[src/rtl/elevator_request_arbiter_if.sv]
// Button/FSM-facing signal bundle for the elevator request arbiter.
// master: button/FSM side driving requests and floor; slave: the arbiter.
interface elevator_request_arbiter_if #(
  parameter int FLOORS_NUM = 5,
  parameter int FW = (FLOORS_NUM > 1) ? $clog2(FLOORS_NUM) : 1
);
  logic [FLOORS_NUM-1:0] btn;
  logic [FW-1:0]         curr_floor;
  logic [FLOORS_NUM-1:0] request_done;
  logic [FW-1:0]         req_floor;
  logic [FLOORS_NUM-1:0] pending;
  logic [1:0]            dir;

  modport master (
    output btn, curr_floor, request_done,
    input  req_floor, pending, dir
  );

  modport slave (
    input  btn, curr_floor, request_done,
    output req_floor, pending, dir
  );
endinterface

[src/rtl/elevator_request_arbiter.sv]
// SCAN-policy floor request arbiter: latches buttons, retires on request_done, picks next target.
// btn/request_done hit pending at the same edge; dir/req_floor follow one edge later; no backpressure.
module elevator_request_arbiter #(
  parameter int FLOORS_NUM = 5
) (
  input  logic                     clk,
  input  logic                     rst_n,
  elevator_request_arbiter_if.slave arb
);
  localparam int FW = (FLOORS_NUM > 1) ? $clog2(FLOORS_NUM) : 1;

  typedef enum logic [1:0] {
    A_IDLE = 2'b00,
    A_UP   = 2'b01,
    A_DOWN = 2'b10
  } dir_t;

  dir_t                  state;
  logic [FW-1:0]         req_floor_q;
  logic [FLOORS_NUM-1:0] pending_q;

  logic [FLOORS_NUM-1:0] cur_oh;
  logic [FLOORS_NUM-1:0] above;
  logic [FLOORS_NUM-1:0] below;
  logic [FLOORS_NUM-1:0] pending_nxt;
  logic [FW-1:0]         lo_above;
  logic [FW-1:0]         hi_below;
  logic [FW-1:0]         d_up;
  logic [FW-1:0]         d_down;
  logic [FW-1:0]         idle_tgt;
  logic                  any_above;
  logic                  any_below;

  always_comb begin
    cur_oh   = '0;
    above    = '0;
    below    = '0;
    lo_above = '0;
    hi_below = '0;
    for (int i = 0; i < FLOORS_NUM; i++) begin
      cur_oh[i] = (i == int'(arb.curr_floor));
      above[i]  = pending_q[i] & (i > int'(arb.curr_floor));
      below[i]  = pending_q[i] & (i < int'(arb.curr_floor));
    end
    // Scan downward so the last hit is the lowest floor ahead when going up.
    for (int i = FLOORS_NUM - 1; i >= 0; i--) begin
      if (above[i]) lo_above = FW'(i);
    end
    for (int i = 0; i < FLOORS_NUM; i++) begin
      if (below[i]) hi_below = FW'(i);
    end
    any_above = |above;
    any_below = |below;
    d_up      = lo_above - arb.curr_floor;
    d_down    = arb.curr_floor - hi_below;
    idle_tgt  = (int'(arb.curr_floor) < FLOORS_NUM) ? arb.curr_floor : '0;
    // Parked car swallows presses at its own floor; clear beats a same-cycle press.
    pending_nxt = (pending_q | arb.btn) & ~arb.request_done
                  & ~((state == A_IDLE) ? cur_oh : '0);
  end

  always_ff @(posedge clk or negedge rst_n) begin
    if (!rst_n) begin
      state       <= A_IDLE;
      req_floor_q <= '0;
      pending_q   <= '0;
    end else begin
      pending_q <= pending_nxt;
      case (state)
        A_IDLE: begin
          if (any_above && (!any_below || d_up <= d_down)) begin
            state       <= A_UP;
            req_floor_q <= lo_above;
          end else if (any_below) begin
            state       <= A_DOWN;
            req_floor_q <= hi_below;
          end else begin
            state       <= A_IDLE;
            req_floor_q <= idle_tgt;
          end
        end
        A_UP: begin
          if (any_above) begin
            state       <= A_UP;
            req_floor_q <= lo_above;
          end else if (any_below) begin
            state       <= A_DOWN;
            req_floor_q <= hi_below;
          end else begin
            state       <= A_IDLE;
            req_floor_q <= idle_tgt;
          end
        end
        A_DOWN: begin
          if (any_below) begin
            state       <= A_DOWN;
            req_floor_q <= hi_below;
          end else if (any_above) begin
            state       <= A_UP;
            req_floor_q <= lo_above;
          end else begin
            state       <= A_IDLE;
            req_floor_q <= idle_tgt;
          end
        end
        default: begin
          state       <= A_IDLE;
          req_floor_q <= idle_tgt;
        end
      endcase
    end
  end

  assign arb.pending   = pending_q;
  assign arb.req_floor = req_floor_q;
  assign arb.dir       = state;
endmodule

[src/flat_wrapper.sv]
// flat-port wrapper written by rule: the top's interface ports become plain ports
module elevator_request_arbiter_flat 
#(
  parameter int FLOORS_NUM = 5
)
  (clk, rst_n, arb_btn, arb_curr_floor, arb_request_done, arb_req_floor, arb_pending, arb_dir);
  elevator_request_arbiter_if #(.FLOORS_NUM(FLOORS_NUM)) arb_i ();
  input  logic clk;
  input  logic rst_n;
  input wire logic [$bits(arb_i.btn)-1:0] arb_btn;
  input wire logic [$bits(arb_i.curr_floor)-1:0] arb_curr_floor;
  input wire logic [$bits(arb_i.request_done)-1:0] arb_request_done;
  output wire logic [$bits(arb_i.req_floor)-1:0] arb_req_floor;
  output wire logic [$bits(arb_i.pending)-1:0] arb_pending;
  output wire logic [$bits(arb_i.dir)-1:0] arb_dir;
  assign arb_i.btn = arb_btn;
  assign arb_i.curr_floor = arb_curr_floor;
  assign arb_i.request_done = arb_request_done;
  assign arb_req_floor = arb_i.req_floor;
  assign arb_pending = arb_i.pending;
  assign arb_dir = arb_i.dir;
  elevator_request_arbiter #(.FLOORS_NUM(FLOORS_NUM)) u_core (.clk(clk), .rst_n(rst_n), .arb(arb_i));
endmodule
[config.mk]
export PLATFORM = ihp-sg13g2
export DESIGN_NAME = elevator_request_arbiter_flat
export DESIGN_NICKNAME = d
export VERILOG_FILES = /design/src/rtl/elevator_request_arbiter_if.sv /design/src/rtl/elevator_request_arbiter.sv /design/src/flat_wrapper.sv
export SDC_FILE = /design/constraint.sdc
export NUM_CORES = 1
export LEC_CHECK = 0
export ABC_AREA = 1
export BUFFER_PORTS_ARGS = -buffer_cell sg13g2_buf_4
export CAP_MARGIN = 20
export CORE_UTILIZATION = 30
export DETAILED_ROUTE_END_ITERATION = 7
export GPL_TIMING_DRIVEN = 0
export SYNTH_ARGS = -nofsm -noshare
export SYNTH_HDL_FRONTEND = slang
export SYNTH_SLANG_ARGS = --single-unit
[constraint.sdc]
create_clock -name clk -period 2.3 [get_ports clk]
set_input_delay 0.115 -clock clk [delete_from_list [all_inputs] [get_ports clk]]
set_output_delay 0.115 -clock clk [all_outputs]
set_load 0.005 [all_outputs]
### Word-level counts from Yosys, hierarchy flattened

Index checks and enable logic that the tools add are counted.

* add/subtract/negate cells: 2
* multiply operators: 0
* divide/modulo/power cells: 0
* order comparisons: 11
* equality and inequality tests: 6
* shift-type cells: 0
* multiplexer cells: 22
* bitwise logic cells: 14
* reduce and logical (&&, ||, !) cells: 7

Operator list (number)
* 3-bit 2-to-1 mux: 11
* 2-bit 2-to-1 mux: 6
* 5-bit AND: 2
* 5-bit inverter: 2
* 1-bit AND: 9
* 3-bit equality test (first input constant): 3
* 3-bit case mux with 3 select lines: 1
* 2-bit by 3-bit greater-than comparator with 1-bit output (first input constant): 2
* 1-bit by 3-bit < comparator with 1-bit output (first input constant): 2
* 2-bit by 3-bit < comparator with 1-bit output (first input constant): 2
* 2-bit case mux with 3 select lines: 1
* 3-bit subtractor: 2
* 5-bit 2-to-1 mux: 1
* 5-bit bitwise OR: 1
* 5-bit OR reduction: 1
* 4-bit OR reduction: 1
* 2-bit by 3-bit equality test with 1-bit output (first input constant): 1
* 1-bit by 3-bit greater-than comparator with 1-bit output (first input constant): 1
* 3-bit greater-than comparator (first input constant): 1
* 3-bit less-or-equal comparator: 1
* 3-bit zero test: 1
* 3-bit < comparator (first input constant): 1
* 3-bit < comparator (second input constant): 1
* 2-bit by 1-bit equality test with 1-bit output (second input constant): 1
* other kinds (6): 7

* register bits after elaboration: 10
* bits in latches: 0
* RAM bits: 0
* bits in read-only memories: 0
* logic and storage cells: 65
* memories: 0

### Depth between registers and ports, before layout

Gate-level depths: netlist of run 1.

* word-level depth: 12
* mapped depth: 19
* gate-level depth less buffers: 18

### Worst setup path after synthesis of run 1

OpenSTA, ideal clock, no wires.

* path kind: input port to flip-flop
* start: in arb_curr_floor[2]
* end: reg u_core.req_floor_q[0] (netlist: u_core.arb.req_floor[0])
* setup time: 0.116 ns
* arrival: 1.140 ns
* required time: 2.184 ns
* setup slack: 1.045 ns
* stages on the path: 14
* buffers on the path: 1
* cell sequence: buf_4 -> a21oi_2 -> o21ai_1 -> nand2_2 -> xnor2_1 -> xor2_1 -> nand2_1 -> nand2_1 -> nand2_2 -> nand2_2 -> nand3_1 -> nand2_1 -> nand2_2 -> nand2_2

* cells in the longest elaborated chain, start to end: 12
* elaborated cells between the ends (all ways): 42
* those cells by class: 2 x add/sub; 11 x order compare; 15 x mux; 9 x bitwise; 5 x reduce/logical

Ends and longest elaborated chain
* from (decl): line flat_wrapper.sv:11 `input wire logic [$bits(arb_i.curr_floor)-1:0] arb_curr_floor;`
* 3-bit greater-than comparator / 1-bit by 3-bit < comparator with 1-bit output (equally long branches): line elevator_request_arbiter.sv:42, elevator_request_arbiter.sv:43
* 1-bit AND (on tied branches): line elevator_request_arbiter.sv:42, elevator_request_arbiter.sv:43
* 3-bit 2-to-1 mux / 1-bit 2-to-1 mux (equally long branches): line elevator_request_arbiter.sv:47, elevator_request_arbiter.sv:50
* 3-bit 2-to-1 mux / 2-bit 2-to-1 mux (equally long branches) (2 in a row): line elevator_request_arbiter.sv:47, elevator_request_arbiter.sv:50
* 3-bit 2-to-1 mux (on tied branches): line elevator_request_arbiter.sv:47, elevator_request_arbiter.sv:50
* 3-bit subtractor (on tied branches): line elevator_request_arbiter.sv:54, elevator_request_arbiter.sv:55
* 3-bit less-or-equal comparator: line elevator_request_arbiter.sv:71 `if (any_above && (!any_below || d_up <= d_down)) begin`
* 1-bit logical OR: line elevator_request_arbiter.sv:71
* 1-bit logical AND: line elevator_request_arbiter.sv:71
* 3-bit 2-to-1 mux: line elevator_request_arbiter.sv:71
* 3-bit case mux with 3 select lines (*): line elevator_request_arbiter.sv:69 `case (state)`
* to (signal assigned): line elevator_request_arbiter.sv:73 `req_floor_q <= lo_above;`
* to (signal assigned): line elevator_request_arbiter.sv:76 `req_floor_q <= hi_below;`
* to (signal assigned): line elevator_request_arbiter.sv:79 `req_floor_q <= idle_tgt;`
* to (decl): line elevator_request_arbiter.sv:19 `logic [FW-1:0] req_floor_q;`

Every way passes the cells marked *; elsewhere a longest branch is shown, timed or not.

### Final worst setup path of run 1

* start: reg u_core.pending_q[2] (netlist: u_core.arb.pending[2])
* end: reg u_core.req_floor_q[1] (netlist: u_core.arb.req_floor[1])

* cells in the longest elaborated chain, start to end: 10
* elaborated cells between the ends (all ways): 21
* those cells by class: 2 x add/sub; 1 x order compare; 11 x mux; 2 x bitwise; 5 x reduce/logical

Ends and longest elaborated chain
* from (decl): line elevator_request_arbiter.sv:20 `logic [FLOORS_NUM-1:0] pending_q;`
* from (signal assigned): line elevator_request_arbiter.sv:68 `pending_q <= pending_nxt;`
* 1-bit AND: line elevator_request_arbiter.sv:43 `below[i] = pending_q[i] & (i < int'(arb.curr_floor));`
* 2-bit 2-to-1 mux (2 in a row): line elevator_request_arbiter.sv:50 `if (below[i]) hi_below = FW'(i);`
* 3-bit 2-to-1 mux: line elevator_request_arbiter.sv:50
* 3-bit subtractor: line elevator_request_arbiter.sv:55 `d_down = arb.curr_floor - hi_below;`
* 3-bit less-or-equal comparator: line elevator_request_arbiter.sv:71
* 1-bit logical OR: line elevator_request_arbiter.sv:71
* 1-bit logical AND: line elevator_request_arbiter.sv:71
* 3-bit 2-to-1 mux: line elevator_request_arbiter.sv:71
* 3-bit case mux with 3 select lines (*): line elevator_request_arbiter.sv:69

Marks and branches as above.

==> impl_metrics.tcl, run 1 <==
set metrics [dict create \
    crit_path_start_kind "flip-flop" \
    dieArea_mm2 0.01207 \
    cts_buffers 3 \
    fin_crit_sh_pct 64.72 \
    synth_area_mm2 0.001682 \
    via_count 1038 \
    fin_nets 185 \
    drt_iter0_markers 41 \
    antenna_found_initial 0 \
    skew_ns 0.004967 \
    grt-ovfl-total 0 \
    die_x_um 109.9 \
    grt_pass1_wl_um 6264 \
    layout_commonest_cell "nand2_1" \
    ant_nets 0 \
    required_ns 2.35 \
    hold_viol 0 \
    portBuffers 22 \
    synth.top_cell.area_share_pct 29.13 \
    clock_latency_ns 0.17 \
    rows 19 \
    ff2ff_path_depth 13 \
    io_pins 25 \
    yosysSeqAreaShare_pct 29.13 \
    first_global_vias 980 \
    postPlaceCellArea_mm2 0.002016 \
    cts_resized 0 \
    clock_sinks 10 \
    drive_gt1_share_pct 27.98 \
    n_tap_cell 0 \
    cp.arrival_ns 1.53 \
    power_density_mw_per_mm2 316.9 \
    slew_viol_final 0 \
    synth_nets 156 \
    clk_path_buf_depth 2 \
    diodes 0 \
    max_freq_ghz 0.6718 \
    wl_per_cell_um 22.58 \
    die_h_um 109.9 \
    maxSlewHeadroom_pct 89.70 \
    cts_root_buffer "buf_4" \
    clkTransAtPathRegs_ns 0.04 \
    rsz0062_at_grt "no" \
    core_mm2 0.005343 \
    via_per_inst 6.179 \
    drc 0 \
    p_leak_nw 216.8 \
    final_core_utilization_pct 38.54 \
    r2r_setup_slack_ns 0.81 \
    yosysWarnings 1 \
    fin_tns_setup_ns 0 \
    vdd_drop_max_mv 0.5331 \
    synth.distinct_cells 24 \
    hold_depth 2 \
    worst_slew_pin_slew_ns 0.2582 \
    hold_class "in -> reg" \
    postSynthCellCount 141 \
    worst-setup-path-type "reg -> reg" \
    first_pass_iters 4 \
    netlist_top_cells_area "dfrbpq_1 29%, nand2_1 15%, nor2_1 7.8%, nand2_2 5.8%, a21oi_1 4.9%" \
    finalCriticalPeriod_ns 1.489 \
    gp_congestion 0.4813 \
    grt_max_degree 9 \
    postSynthAreaPerCell_um2 11.93 \
    cts_tree "done" \
    layout_common_cells "34 x nand2_1, 26 x buf_4, 18 x nor2_1" \
    start_util_pct 31.48 \
    grt_usage_pct 4.466 \
    status "finished, final reports clean" \
    yosysTopAreaCell "dfrbpq_1" \
    critPathCaptureType "flip-flop" \
    drv_fanout 0 \
    design_area_mm2 0.002059 \
    cp_max_fo 4 \
    wl_um 3793 \
    cts_setup_buffers 0 \
    setup-violations-final 0 \
    dp_hpwl_um 3227 \
    syn_to_final_growth_pct 22.44 \
    cts-hold-fix-buffers 0 \
    max_cap_violations 0 \
    ys_ff_latch 10 \
    htree_levels 1 \
]
[worst paths after layout]
check	from	to
worst min register to register	u_core.arb.pending[0]	u_core.arb.pending[0]
worst max register to register	u_core.arb.pending[2]	u_core.arb.req_floor[1]
max in group asynchronous	rst_n	u_core.arb.dir[1]
worst min-delay path	arb_request_done[2]	u_core.arb.pending[2]
min in group asynchronous	rst_n	u_core.arb.req_floor[1]
worst max-delay path	u_core.arb.pending[2]	u_core.arb.req_floor[1]
[state kept, by name, summed over array words and instances (netlist names)]
register,cells
u_core.arb.dir,2
u_core.arb.pending,5
u_core.arb.req_floor,3
[per-layer routing]
metal	up-vias	global-route usage, %	part of all wire, %	wire [µm]
Metal5	-	0	0	0
Metal4	0	0	6.2	235
Metal3	49	5.828	40	1510
Metal2	467	13.03	54	2047
Metal1	522	-	-	-
[cell type report]
cell class / count / area, µm²
sequential: 10 / 489.9
fill: 353 / 3284
timing repair buffer: 24 / 333.9
multi-input combinational: 113 / 1018
inverter: 16 / 114.3
clock buffer: 3 / 43.55
buffer: 2 / 59.88
[cells in the mapped netlist]
library cell / count
nand2_1: 34
nor2_1: 18
inv_1: 13
dfrbpq_1: 10
a21oi_1: 9
nand2_2: 9
nand3_1: 8
nor3_1: 8
o21ai_1: 5
nor2_2: 4
a221oi_1: 3
nor2b_1: 3
a21o_1: 2
a21oi_2: 2
inv_8: 2
nor2b_2: 2
xnor2_1: 2
a22oi_1: 1
buf_16: 1
buf_4: 1
inv_2: 1
nand2b_1: 1
nand3b_1: 1
xor2_1: 1
[critical path, stage by stage (launching register included)]
cell      delay (ns)
dfrbpq_1        0.21
inv_1           0.07
o21ai_1         0.17
nand2_2         0.13
xnor2_1         0.14
xor2_1          0.14
nand2_1         0.07
nand2_1         0.05
nand2_2         0.06
nand2_2         0.04
nand3_1         0.13
nand2_1         0.07
nand2_1         0.06
nand2_1         0.04
[kinds of logic after synthesis]
family | Yosys count | synth area share (%)
AOI/OAI and AO/OA | 22 | 14.02
and+or+nand+nor | 88 | 43.91
DFF | 10 | 29.13
xor gates and xnor gates | 3 | 2.589
buffers and inverters | 18 | 10.36
[where the power goes]
part           switching (mW)  total (mW)  internal (mW)
registers              0.0197       0.312          0.292
clock network          0.0373      0.0853         0.0478
logic                   0.139       0.255          0.116
[stage by stage]
step / hold slack [ns] / std cells / power [mW] / setup slack (ns)
2_1_floorplan: 0.1708 / 141 / 0.4607 / 1.045
3_3_place_gp: 0.2458 / 163 / 0.5602 / 0.8418
3_5_place_dp: 0.2446 / 165 / 0.5689 / 0.7077
4_1_cts: 0.06521 / 168 / 0.6543 / 0.8305
5_1_grt: 0.06491 / 168 / 0.6906 / 0.6641
6_report: 0.06701 / 168 / 0.6526 / 0.8114
(Power assumes the default switching activity.)
==> run 2, diff against run 1 <==
ABC_AREA = 0   (was 1)
clock period = 1.4 ns   (was 2.3 ns; I/O delays follow)
==> impl_metrics.tcl, run 2 <==
set metrics [dict create \
    status "finished with violations" \
    violations "negative setup slack" \
    cts_buffers 3 \
    slew_viol_final 0 \
    yosysWarnings 1 \
    cts_root_buffer "buf_4" \
    grt_usage_pct 5.412 \
    reg2reg_from "u_core.arb.pending[1]" \
    grt.metal4_usage_pct 0 \
    metal2_usage_pct 14.64 \
    design_area_mm2 0.002429 \
    final_core_utilization_pct 41.84 \
    grt_max_degree 9 \
    drive_gt1_share_pct 27.78 \
    via_per_inst 6.455 \
    dp_hpwl_um 3638 \
    worst_slew_pin_slew_ns 0.3053 \
    fin_nets 215 \
    p_leak_nw 221.4 \
    cp_max_fo 5 \
    grt-ovfl-total 0 \
    r2r_setup_slack_ns -0.08 \
    startpoint "u_core.arb.pending[1]" \
    postSynthCellCount 142 \
    seq_area_um2 495.3 \
    holdCritStartpoint "arb_request_done[0]" \
    cpMaxStageDelayCell "dfrbpq_2" \
    skew_ns 0.003135 \
    synthFlopType "dfrbpq_1" \
    finalWorstSetupSlack_ns -0.07537 \
    fin_tns_setup_ns -0.3149 \
    drv_fanout 0 \
    yosysTopAreaCell "dfrbpq_1" \
    synth_nets 157 \
    synth_area_mm2 0.001785 \
    ff2ff_path_depth 12 \
    ant_nets 0 \
    path_cells "buf_8 > buf_1 > nand2_2 > nand2b_1 > a22oi_1 > buf_2 > nand3_1 > a21oi_2 > a221oi_1 > buf_2 > nor3_2 > or2_1" \
    fin_crit_sh_pct 105.4 \
    synth.distinct_cells 31 \
    rr_endpoint "u_core.arb.dir[1]" \
    core_mm2 0.005806 \
    cp.arrival_ns 1.53 \
    multi_input_area_mm2 0.001136 \
    diodes 0 \
    ys_ff_latch 10 \
    vdd_drop_max_mv 2.317 \
    yosysSeqAreaShare_pct 27.44 \
    path_common_cell "buf_2" \
    drc 0 \
    rsz0062_at_grt "yes" \
    postSynthAreaPerCell_um2 12.57 \
    synth_top_cells_by_count "18 x nand2_1, 18 x o21ai_1, 14 x a21oi_1, 12 x nor2_1" \
    clock_sinks 10 \
    portBuffers 24 \
    dieArea_mm2 0.01258 \
    hold_depth 2 \
    drt_iter0_markers 155 \
    htree_levels 1 \
    clkTransAtPathRegs_ns 0.04 \
    layout_common_cells "30 x buf_4, 26 x buf_1, 18 x o21ai_1" \
    via_count 1278 \
    power_density_mw_per_mm2 446.4 \
    die_h_um 112.1 \
    grt.busiest_layer "Metal2" \
    postPlaceCellArea_mm2 0.002214 \
    wl_per_cell_um 24.19 \
    worst-setup-path-type "reg -> reg" \
    netlist_top_cells_area "dfrbpq_1 27%, o21ai_1 9.1%, nand2_1 7.3%, a21oi_1 7.1%, nor3_1 5.1%" \
    max_freq_ghz 0.6778 \
    required_ns 1.45 \
    gp_congestion 0.4652 \
    clk_path_buf_depth 2 \
    power.total_mw 1.084 \
    setup-violations-final 5 \
    cts-hold-fix-buffers 0 \
    first_global_vias 1251 \
    crit_path_start_kind "flip-flop" \
    largest_reg_flops 5 \
    n_tap_cell 0 \
    antenna_found_initial 0 \
    fillers 386 \
    first_pass_iters 4 \
    finalCriticalPeriod_ns 1.475 \
    metal3_usage_pct 7.862 \
    layout_commonest_cell "buf_4" \
    slowest_delay_ns 0.20 \
    hold_class "in -> reg" \
    critPathCaptureType "flip-flop" \
    syn_to_final_growth_pct 36.08 \
    grt_pass1_wl_um 7812 \
    max_cap_violations 0 \
    synth.top_cell.area_share_pct 27.44 \
    io_pins 25 \
    maxSlewHeadroom_pct 87.82 \
    cts_tree "done" \
    min_to "u_core.arb.pending[0]" \
    hold_viol 0 \
    die_x_um 112.1 \
    clock_latency_ns 0.17 \
    rows 20 \
    wl_um 4790 \
    start_util_pct 30.75 \
]
-- run 2: cell type report --
| cell class | count | area share (%) |
|---|---|---|
| Inverter | 10 | 2.390 |
| Sequential cell | 10 | 20.39 |
| Buffer | 6 | 3.211 |
| Clock buffer | 3 | 1.792 |
| Timing Repair Buffer | 55 | 25.47 |
| Multi-Input combinational cell | 114 | 46.75 |
-- run 2: timing repair --
action | in CTS | in global routing
endpoints found under the setup margin | 5 | 5
gates resized for setup | 23 | 2
pin swaps | 10 | 12
setup buffers | 11 | 10
-- run 2: per-stage QoR --
stage	setup WS, ns	instances	hold WS, ns
after floorplan	0.08545	142	0.1287
after global placement	-0.1021	166	0.2036
after detailed placement	-0.2781	177	0.2047
after CTS	-0.02881	190	0.02637
after global routing	-0.2055	198	0.02582
final	-0.07537	198	0.02785
-- run 2: worst max-delay path: cells and delay by family (launching register included) --
family	cells	cell delay (ns)
buf+inv	4	0.41
flops	1	0.20
compound gates	3	0.25
simple gates	5	0.50
-- run 2: logic make-up (layout without fill, tap and decap cells) --
| logic type | count (synthesis) | after routing | synth area share [%] |
|---|---|---|---|
| buffers and inverters | 18 | 74 | 10.98 |
| DFF | 10 | 10 | 27.44 |
| and+or+nand+nor | 66 | 66 | 33.64 |
| AOI/OAI and AO/OA | 46 | 46 | 26.11 |
| muxes | 1 | 1 | 1.016 |
| xor gates and xnor gates | 1 | 1 | 0.8131 |
-- run 2: power by group --
part           internal (mW)  switching (mW)
clock network         0.0786          0.0606
logic                  0.218           0.236
registers              0.471          0.0189
-- run 2: metal layers --
layer	wire length (µm)	vias to the layer above	share of wire, %
Metal4	310	0	6.5
Metal1	-	630	-
Metal5	0	-	0
Metal2	2362	587	49
Metal3	2116	61	44
-- run 2: worst max path at each step --
stage | end | slack, ns | cells after the start
final | u_core.arb.dir[1] | -0.08 | 12
after floorplan | u_core.arb.req_floor[0] | 0.09 | 8
after CTS | u_core.arb.req_floor[0] | -0.03 | 10
after global routing | u_core.arb.req_floor[2] | -0.21 | 12
after global placement | u_core.arb.req_floor[0] | -0.10 | 8
after detailed placement | u_core.arb.req_floor[0] | -0.28 | 10
==> run 3, diff against run 2 <==
SETUP_SLACK_MARGIN = 0.4   (was not set)
==> impl_metrics.tcl, run 3 (synthesized netlist as in run 2, its figures left out) <==
set metrics [dict create \
    gp_congestion 0.4677 \
    cpMaxStageDelayCell "dfrbpq_2" \
    finalWorstSetupSlack_ns -0.1051 \
    first_pass_iters 4 \
    htree_levels 1 \
    dieArea_mm2 0.01258 \
    core_mm2 0.005806 \
    rsz0062_at_grt "yes" \
    grt_max_degree 9 \
    via_count 1378 \
    grt-ovfl-total 0 \
    cts_root_buffer "buf_4" \
    worst-setup-path-type "reg -> reg" \
    skew_ns 0.001515 \
    violations "negative setup slack" \
    hold_class "in -> reg" \
    drive_gt1_share_pct 28.29 \
    syn_to_final_growth_pct 43.39 \
    wl_um 4981 \
    hold_viol 0 \
    vdd_drop_max_mv 2.803 \
    dp_slack_ns -0.2708 \
    largest_reg_flops 5 \
    slowest_delay_ns 0.21 \
    cts_buffers 3 \
    via_per_inst 6.722 \
    crit_family "compound AO/OA/AOI/OAI gates" \
    max_cap_violations 0 \
    p_leak_nw 218.0 \
    finalCriticalPeriod_ns 1.505 \
    cp_max_fo 3 \
    start_util_pct 30.75 \
    crit_path_start_kind "flip-flop" \
    fin_nets 221 \
    n_tap_cell 0 \
    power_density_mw_per_mm2 443.2 \
    drc 0 \
    layout_common_cells "32 x buf_4, 30 x buf_1, 18 x o21ai_1" \
    status "finished with violations" \
    cp.arrival_ns 1.54 \
    setup-violations-final 5 \
    grt_usage_pct 5.612 \
    max_freq_ghz 0.6644 \
    clock_latency_ns 0.17 \
    die_h_um 112.1 \
    die_x_um 112.1 \
    grt_pass1_wl_um 8121 \
    clk_path_buf_depth 2 \
    clkTransAtPathRegs_ns 0.04 \
    diodes 0 \
    first_global_vias 1293 \
    slew_viol_final 0 \
    dp_hpwl_um 3687 \
    rows 20 \
    wl_per_cell_um 24.30 \
    crit_buf_inv 5 \
    path_cells "buf_16 > buf_16 > nor2b_2 > o21ai_1 > o21ai_1 > o21ai_1 > xnor2_1 > buf_1 > buf_1 > buf_1 > a21oi_1 > nand2_1 > nand4_1" \
    portBuffers 24 \
    required_ns 1.43 \
    critPathCaptureType "flip-flop" \
    fin_crit_sh_pct 107.5 \
    worst_slew_pin_slew_ns 0.2805 \
    fin_tns_setup_ns -0.3451 \
    drt_iter0_markers 176 \
    drv_fanout 0 \
    timing.hold.ws_ns 0.02898 \
    antenna_found_initial 0 \
    io_pins 25 \
    layout_commonest_cell "buf_4" \
    ant_nets 0 \
    clock_sinks 10 \
    maxSlewHeadroom_pct 88.81 \
    cts_tree "done" \
]
==> run 3: final timing paths <==
kind                                           endpoint  slack (ns)  cells past startpoint             startpoint
worst max-delay path            u_core.arb.req_floor[0]       -0.11                     13  u_core.arb.pending[1]
worst max register to register  u_core.arb.req_floor[0]       -0.11                     13  u_core.arb.pending[1]
max in group asynchronous             u_core.arb.dir[0]        1.01                      2                  rst_n
worst min register to register    u_core.arb.pending[0]        0.34                      2  u_core.arb.pending[0]
min in group asynchronous       u_core.arb.req_floor[2]        0.09                      1                  rst_n
worst min-delay path              u_core.arb.pending[2]        0.03                      2    arb_request_done[2]
==> run 3: metal layers <==
layer / GRT usage [%] / routed length [µm]
Metal5: 0 / 17
Metal4: 0.3468 / 476
Metal3: 7.601 / 2048
Metal2: 15.57 / 2438
==> run 3: metrics by stage <==
step	util, %	power (mW)	std cells	instance area, µm²
2_1_floorplan	-	0.7274	142	1796
4_1_cts	43.84	1.121	205	2546
6_report	44.09	1.135	205	2560
3_3_place_gp	36.94	0.8843	166	2145
5_1_grt	44.09	1.199	205	2560
3_5_place_dp	38.31	0.9080	177	2224
==> run 3: power by group <==
part / switching [mW] / internal, mW
sequential: 0.0188 / 0.471
clock: 0.0629 / 0.0866
combinational: 0.249 / 0.246
total: 0.331 / 0.804
==> run 3: final cells by class <==
cell class                      count  area (µm²)
Sequential cell                    10       495.3
Buffer                              8       147.0
Multi-Input combinational cell    114        1141
Inverter                           10       58.06
Clock buffer                        4       50.80
Timing Repair Buffer               59       667.7
Fill cell                         384        3246
==> run 3: worst reg2reg max path: cells and delay by family, from the launching register on <==
kind	cells	stage delay, ns
buffers and inverters	5	0.37
AND/OR/NAND/NOR	3	0.24
AO/OA/AOI/OAI	4	0.43
XOR/XNOR	1	0.13
flip-flops	1	0.21
==> run 3: timing repair <==
| action | in CTS | in global routing |
|---|---|---|
| hold buffers | 0 | 0 |
| endpoints found under the setup margin | 5 | 10 |
| gates cloned | 0 | 0 |
| setup buffers | 24 | 0 |
| resized for setup | 17 | 2 |
| pin swaps | 12 | 3 |
